## src/rtl/fifo_arb_pkg.sv

```systemverilog
// fifo_arb_pkg: shared types and the round-robin pick function for the FIFO write arbiter.
package fifo_arb_pkg;

    localparam int MAX_SRC = 32;
    localparam int MAX_W   = $clog2(MAX_SRC);

    typedef enum logic {ARB_IDLE, ARB_GRANT} arb_state_e;

    typedef struct packed {
        logic       found;
        logic [7:0] id;
    } rr_t;

    // Rotate req so bit 0 is source last_id+1, take the lowest set bit, rotate the index back.
    function automatic rr_t rr_next(input int n, input logic [MAX_SRC-1:0] req, input int last_id);
        rr_t                r;
        int                 base;
        int                 idx;
        logic [MAX_SRC-1:0] rot;
        base = (last_id + 1 >= n) ? 0 : last_id + 1;
        rot  = '0;
        for (int i = 0; i < MAX_SRC; i++) begin
            idx = (base + i >= n) ? base + i - n : base + i;
            if (i < n)
                rot[i] = req[idx[MAX_W-1:0]];
        end
        r = '0;
        for (int i = MAX_SRC - 1; i >= 0; i--) begin
            idx = (base + i >= n) ? base + i - n : base + i;
            if (rot[i]) begin
                r.found = 1'b1;
                r.id    = idx[7:0];
            end
        end
        return r;
    endfunction

endpackage

```

## src/rtl/rr_picker.sv

```systemverilog
// rr_picker: combinational round-robin choice of the next requester after last_id.
module rr_picker
    import fifo_arb_pkg::*;
#(
    parameter  int NUM_SRC = 4,
    localparam int SRC_W   = $clog2(NUM_SRC)
) (
    input  logic [NUM_SRC-1:0] req,
    input  logic [SRC_W-1:0]   last_id,
    output logic               found,
    output logic [SRC_W-1:0]   id
);

    rr_t pick;

    always_comb begin
        pick  = rr_next(NUM_SRC, MAX_SRC'(req), int'(last_id));
        found = pick.found;
        id    = pick.id[SRC_W-1:0];
    end

endmodule

```

## src/rtl/fifo_wr_arbiter.sv

```systemverilog
// fifo_wr_arbiter: packet-locked round-robin arbiter feeding one FIFO write port with {src_id, data} beats.
module fifo_wr_arbiter
    import fifo_arb_pkg::*;
#(
    parameter  int NUM_SRC = 4,
    parameter  int DATA_W  = 8,
    localparam int SRC_W   = $clog2(NUM_SRC)
) (
    input  logic                           i_clk,
    input  logic                           i_rst,
    input  logic [NUM_SRC-1:0]             i_req,
    input  logic [NUM_SRC-1:0][DATA_W-1:0] i_data,
    input  logic [NUM_SRC-1:0]             i_last,
    output logic [NUM_SRC-1:0]             o_ack,
    output logic                           o_fifo_wr,
    output logic [SRC_W+DATA_W-1:0]        o_fifo_wdata,
    input  logic                           i_fifo_full,
    output logic                           o_grant_valid,
    output logic [SRC_W-1:0]               o_grant_id
);

    arb_state_e       state, nxt;
    logic [SRC_W-1:0] grant_id, last_id, pick_id;
    logic             pick_found, xfer, done;

    rr_picker #(.NUM_SRC(NUM_SRC)) u_picker (
        .req     (i_req),
        .last_id (last_id),
        .found   (pick_found),
        .id      (pick_id)
    );

    // Full gates the handshake in the same cycle so no beat is ever dropped by the FIFO.
    assign xfer = (state == ARB_GRANT) && i_req[grant_id] && !i_fifo_full;
    assign done = xfer && i_last[grant_id];

    always_ff @(posedge i_clk) begin
        if (i_rst)
            state <= ARB_IDLE;
        else
            state <= nxt;
    end

    always_ff @(posedge i_clk) begin
        if (i_rst) begin
            grant_id <= '0;
            last_id  <= SRC_W'(NUM_SRC - 1);
        end else begin
            if (state == ARB_IDLE && pick_found)
                grant_id <= pick_id;
            if (done)
                last_id <= grant_id;
        end
    end

    always_comb begin
        nxt = (state == ARB_IDLE) ? (pick_found ? ARB_GRANT : ARB_IDLE)
                                  : (done ? ARB_IDLE : ARB_GRANT);
    end

    always_comb begin
        o_fifo_wr     = xfer;
        o_ack         = xfer ? ({{(NUM_SRC-1){1'b0}}, 1'b1} << grant_id) : '0;
        o_fifo_wdata  = xfer ? {grant_id, i_data[grant_id]} : '0;
        o_grant_valid = (state == ARB_GRANT);
        o_grant_id    = (state == ARB_GRANT) ? grant_id : '0;
    end

endmodule

```

## config.mk

```make
export PLATFORM = ihp-sg13g2
export DESIGN_NAME = fifo_wr_arbiter
export DESIGN_NICKNAME = d
export VERILOG_FILES = /design/src/rtl/fifo_arb_pkg.sv /design/src/rtl/rr_picker.sv /design/src/rtl/fifo_wr_arbiter.sv
export SDC_FILE = /design/constraint.sdc
export NUM_CORES = 1
export LEC_CHECK = 0
export BUFFER_PORTS_ARGS = -buffer_cell sg13g2_buf_1
export CORE_AREA = 24 24 87 90
export DETAILED_ROUTE_END_ITERATION = 6
export DIE_AREA = 0 0 111 114
export PLACE_DENSITY = 0.74
export SLEW_MARGIN = 30
export SYNTH_ARGS = -nofsm -noshare
export SYNTH_HDL_FRONTEND = slang
export SYNTH_SLANG_ARGS = --single-unit
```

## constraint.sdc

```tcl
create_clock -name i_clk -period 1.7 [get_ports i_clk]
set_input_delay 0.17 -clock i_clk [delete_from_list [all_inputs] [get_ports i_clk]]
set_output_delay 0.17 -clock i_clk [all_outputs]
set_load 0.02 [all_outputs]
```

==> summary.txt <==
GRT
  – Vias in the first global route: approximately 790
  – Largest net degree at the start of global routing: 9
  – Antenna violations before repair: 0
  – GR Overflow Total: 0
  – GRT Overall Usage: under 10%
  – First-pass GRT wire length: between 5000 and 6000 um

Logic synthesis
  – Ys flop type: dfrbpq_1
  – Count leader, synth: nor2b_1
  – Synth Cell Area: approximately 1200 um^2
  – Ys Warns: 1
  – Syn_area_per_cell: 16.1 um^2
  – Post-synth top cells: nor2b_1 (12), mux4_1 (9), inv_1 (7)
  – Seq/Total Area, Yosys: around a fifth
  – Synth unique cells: 25
  – Main area contributors after synthesis: mux4_1 (28%), dfrbpq_1 (20%), nor2b_1 (8.8%)
  – Synth Instances: 77
  – Post-synth top area cell: mux4_1
  – Number of synthesized register bits: 5
  – Synth top area share: between 20 and 30%

Pwr
  – Worst IR Drop VDD: 0.00125 V
  – Pwr Density: ~230 nW/um^2
  – Lkg Pwr: between 100 and 150 nW

Final layout
  – Filler cell count: roughly 240
  – Area Overhead vs Synth: 38.0%
  – Reg area: 245 um^2
  – Antenna diodes: 0
  – Area of the multi-input gates: 884 um^2
  – Fraction of final layout cells sized beyond drive strength 1: 3.40%
  – Final #Nets: ~190

Routing
  – Starting DRT DRC Count: between 50 and 60
  – Avg WL per Cell: 28.2 um
  – Vias/cell: between 5 and 6
  – WL final: 4150 um
  – Total number of vias: just under 800
  – Drt first pass iters: 4
  – DRC Markers: 0
  – Antenna viol nets, final: 0

Timing
  – Part of the cycle the worst path needs: 83.6%
  – Fin Setup TNS: 0 ns
  – Final hold viol count: 0
  – Final setup vio count: 0
  – Worst Skew: about 0.0025 ns
  – Max-fanout violation count: 0
  – Least-Margin Pin Slew: 0.293 ns
  – Final Slew Violations: 0
  – Minimum clock period: 1.42 ns
  – Hold_ws: between 0.2 and 0.25 ns
  – Slew HR: about nine tenths
  – RSZ-0062 raised after global routing: false
  – FMAX: 703 MHz

Worst setup path
  – Worst Path Required: about 1.5 ns
  – Critical path capture point type: output port
  – Crit Path Category: reg2out
  – Worst r2r src: grant_id[1]
  – Worst Path Max Fanout: 8
  – Crit path arrival time: about 1.3 ns
  – Critical Path Start Type: flip-flop
  – R2R cell count: 4
  – End of the worst register-to-register path: last_id[0]
  – Reg2Reg Setup Slack: ~0.50 ns

Hold path
  – Hold Crit Start: i_rst
  – Hold WC Path Type: in2reg
  – Hold Path Cell Cnt: 2
  – Hold EP: grant_id[1]

Die
  – Die Ht: 114 um
  – Area of the core: approximately 3800 um^2
  – Die area: around 13,000 um^2
  – Std cell rows: 16
  – Initial core utilization: between 30% and 40%
  – I/O Pins: slightly above 60
  – DIE WIDTH: roughly 110 um
  – TAP cells: 0

Clock network
  – Clock slew at the register clock pins of the worst setup and hold paths: 0.04 ns
  – Clock Root Buffer: buf_2
  – Post-CTS Resized: 0
  – Largest buffer count on any clock path: 2
  – Post-CTS setup buffer count: 0
  – H-tree depth: 1
  – Num CTS Buffers: 3
  – Clock sink count: 5
  – Worst skew pair latency: about 0.14 ns
  – Hold buffers post-CTS: 0
  – CTS tree: done

Placement
  – Port bufs: 60
  – DP Wirelength: ~3700 um
  – Final Wtd Congestion: around 0.61

Flow run
  – Max Cap Violations: 0

Outcome
  – Status: finished clean
==> state kept, by name, indices dropped and copies added, names as in the netlist <==
name,count
grant_id,2
last_id,2
o_grant_valid,1
==> final cells by class <==
cell class / instances / area share [%]
tie: 5 / 2.13
sequential: 5 / 14.3
timing repair buffer: 65 / 27.6
clock inverter: 1 / 0.319
inverter: 7 / 2.23
clock buffer: 3 / 1.59
multi-input combinational: 61 / 51.8
==> cell usage in the layout (no fill, tap or decap), types with 2 or more instances in the layout <==
| cell type | Yosys | routed |
|---|---|---|
| a21oi_1 | 5 | 5 |
| or2_1 | 3 | 3 |
| nand3b_1 | 3 | 3 |
| tiehi | 1 | 5 |
| a21o_1 | 3 | 3 |
| buf_1 | 0 | 65 |
| and2_1 | 2 | 2 |
| nor3_1 | 2 | 2 |
| inv_1 | 7 | 8 |
| mux2_1 | 3 | 3 |
| o21ai_1 | 2 | 2 |
| dfrbpq_1 | 5 | 5 |
| buf_2 | 2 | 3 |
| nor2_1 | 3 | 3 |
| mux4_1 | 9 | 9 |
| nand2_1 | 4 | 4 |
| nand2b_1 | 3 | 3 |
| nor2b_1 | 12 | 12 |
==> per-stage QoR <==
stage | std cells | util, % | power (mW) | worst slack (ns) | area [um^2]
finish | 147 | 44.9 | 0.397 | 0.278 | 1710
global route | 147 | 44.9 | 0.420 | 0.202 | 1710
CTS | 147 | 44.9 | 0.400 | 0.276 | 1710
detailed placement | 143 | 44.0 | 0.332 | 0.425 | 1670
global placement | 143 | 44.0 | 0.327 | 0.465 | 1670
floorplan | 81 | - | 0.288 | 0.617 | 1270
==> logic make-up after synthesis <==
family / count (synthesis) / share of synthesized area [%]
and+or+nand+nor: 36 / 27.4
other: 1 / 0.587
AOI/OAI and AO/OA: 12 / 10.3
DFF: 5 / 19.8
muxes: 13 / 33.7
buffers and inverters: 10 / 8.21
==> worst max-delay path, stage by stage (launching register included) <==
cell	delay (ns)
dfrbpq_1	0.22
mux2_2	0.20
a22oi_1	0.19
nand2b_2	0.15
buf_1	0.15
nor2b_1	0.06
buf_1	0.13
==> power by group <==
group          internal [mW]  switching [mW]  total, mW
sequential             0.164         0.00773      0.171
clock                 0.0363          0.0298     0.0662
combinational         0.0925          0.0669      0.159
total                  0.292           0.104      0.397
==> worst max path at each step <==
stage,start,endpoint
2_1_floorplan,grant_id[0],o_ack[1]
3_3_place_gp,i_req[0],o_fifo_wdata[2]
3_5_place_dp,i_req[0],o_fifo_wdata[2]
4_1_cts,grant_id[1],o_ack[2]
5_1_grt,grant_id[1],o_fifo_wdata[4]
6_report,grant_id[1],o_fifo_wdata[2]
==> layer usage <==
layer | global-route usage (%) | vias to the layer above | wire length, um
Metal4 | 0 | 0 | 26
Metal1 | - | 425 | -
Metal3 | 7.70 | 12 | 2090
Metal2 | 10.1 | 356 | 2030
Metal5 | 0 | - | 0
Power figures use the tool's default switching activity.
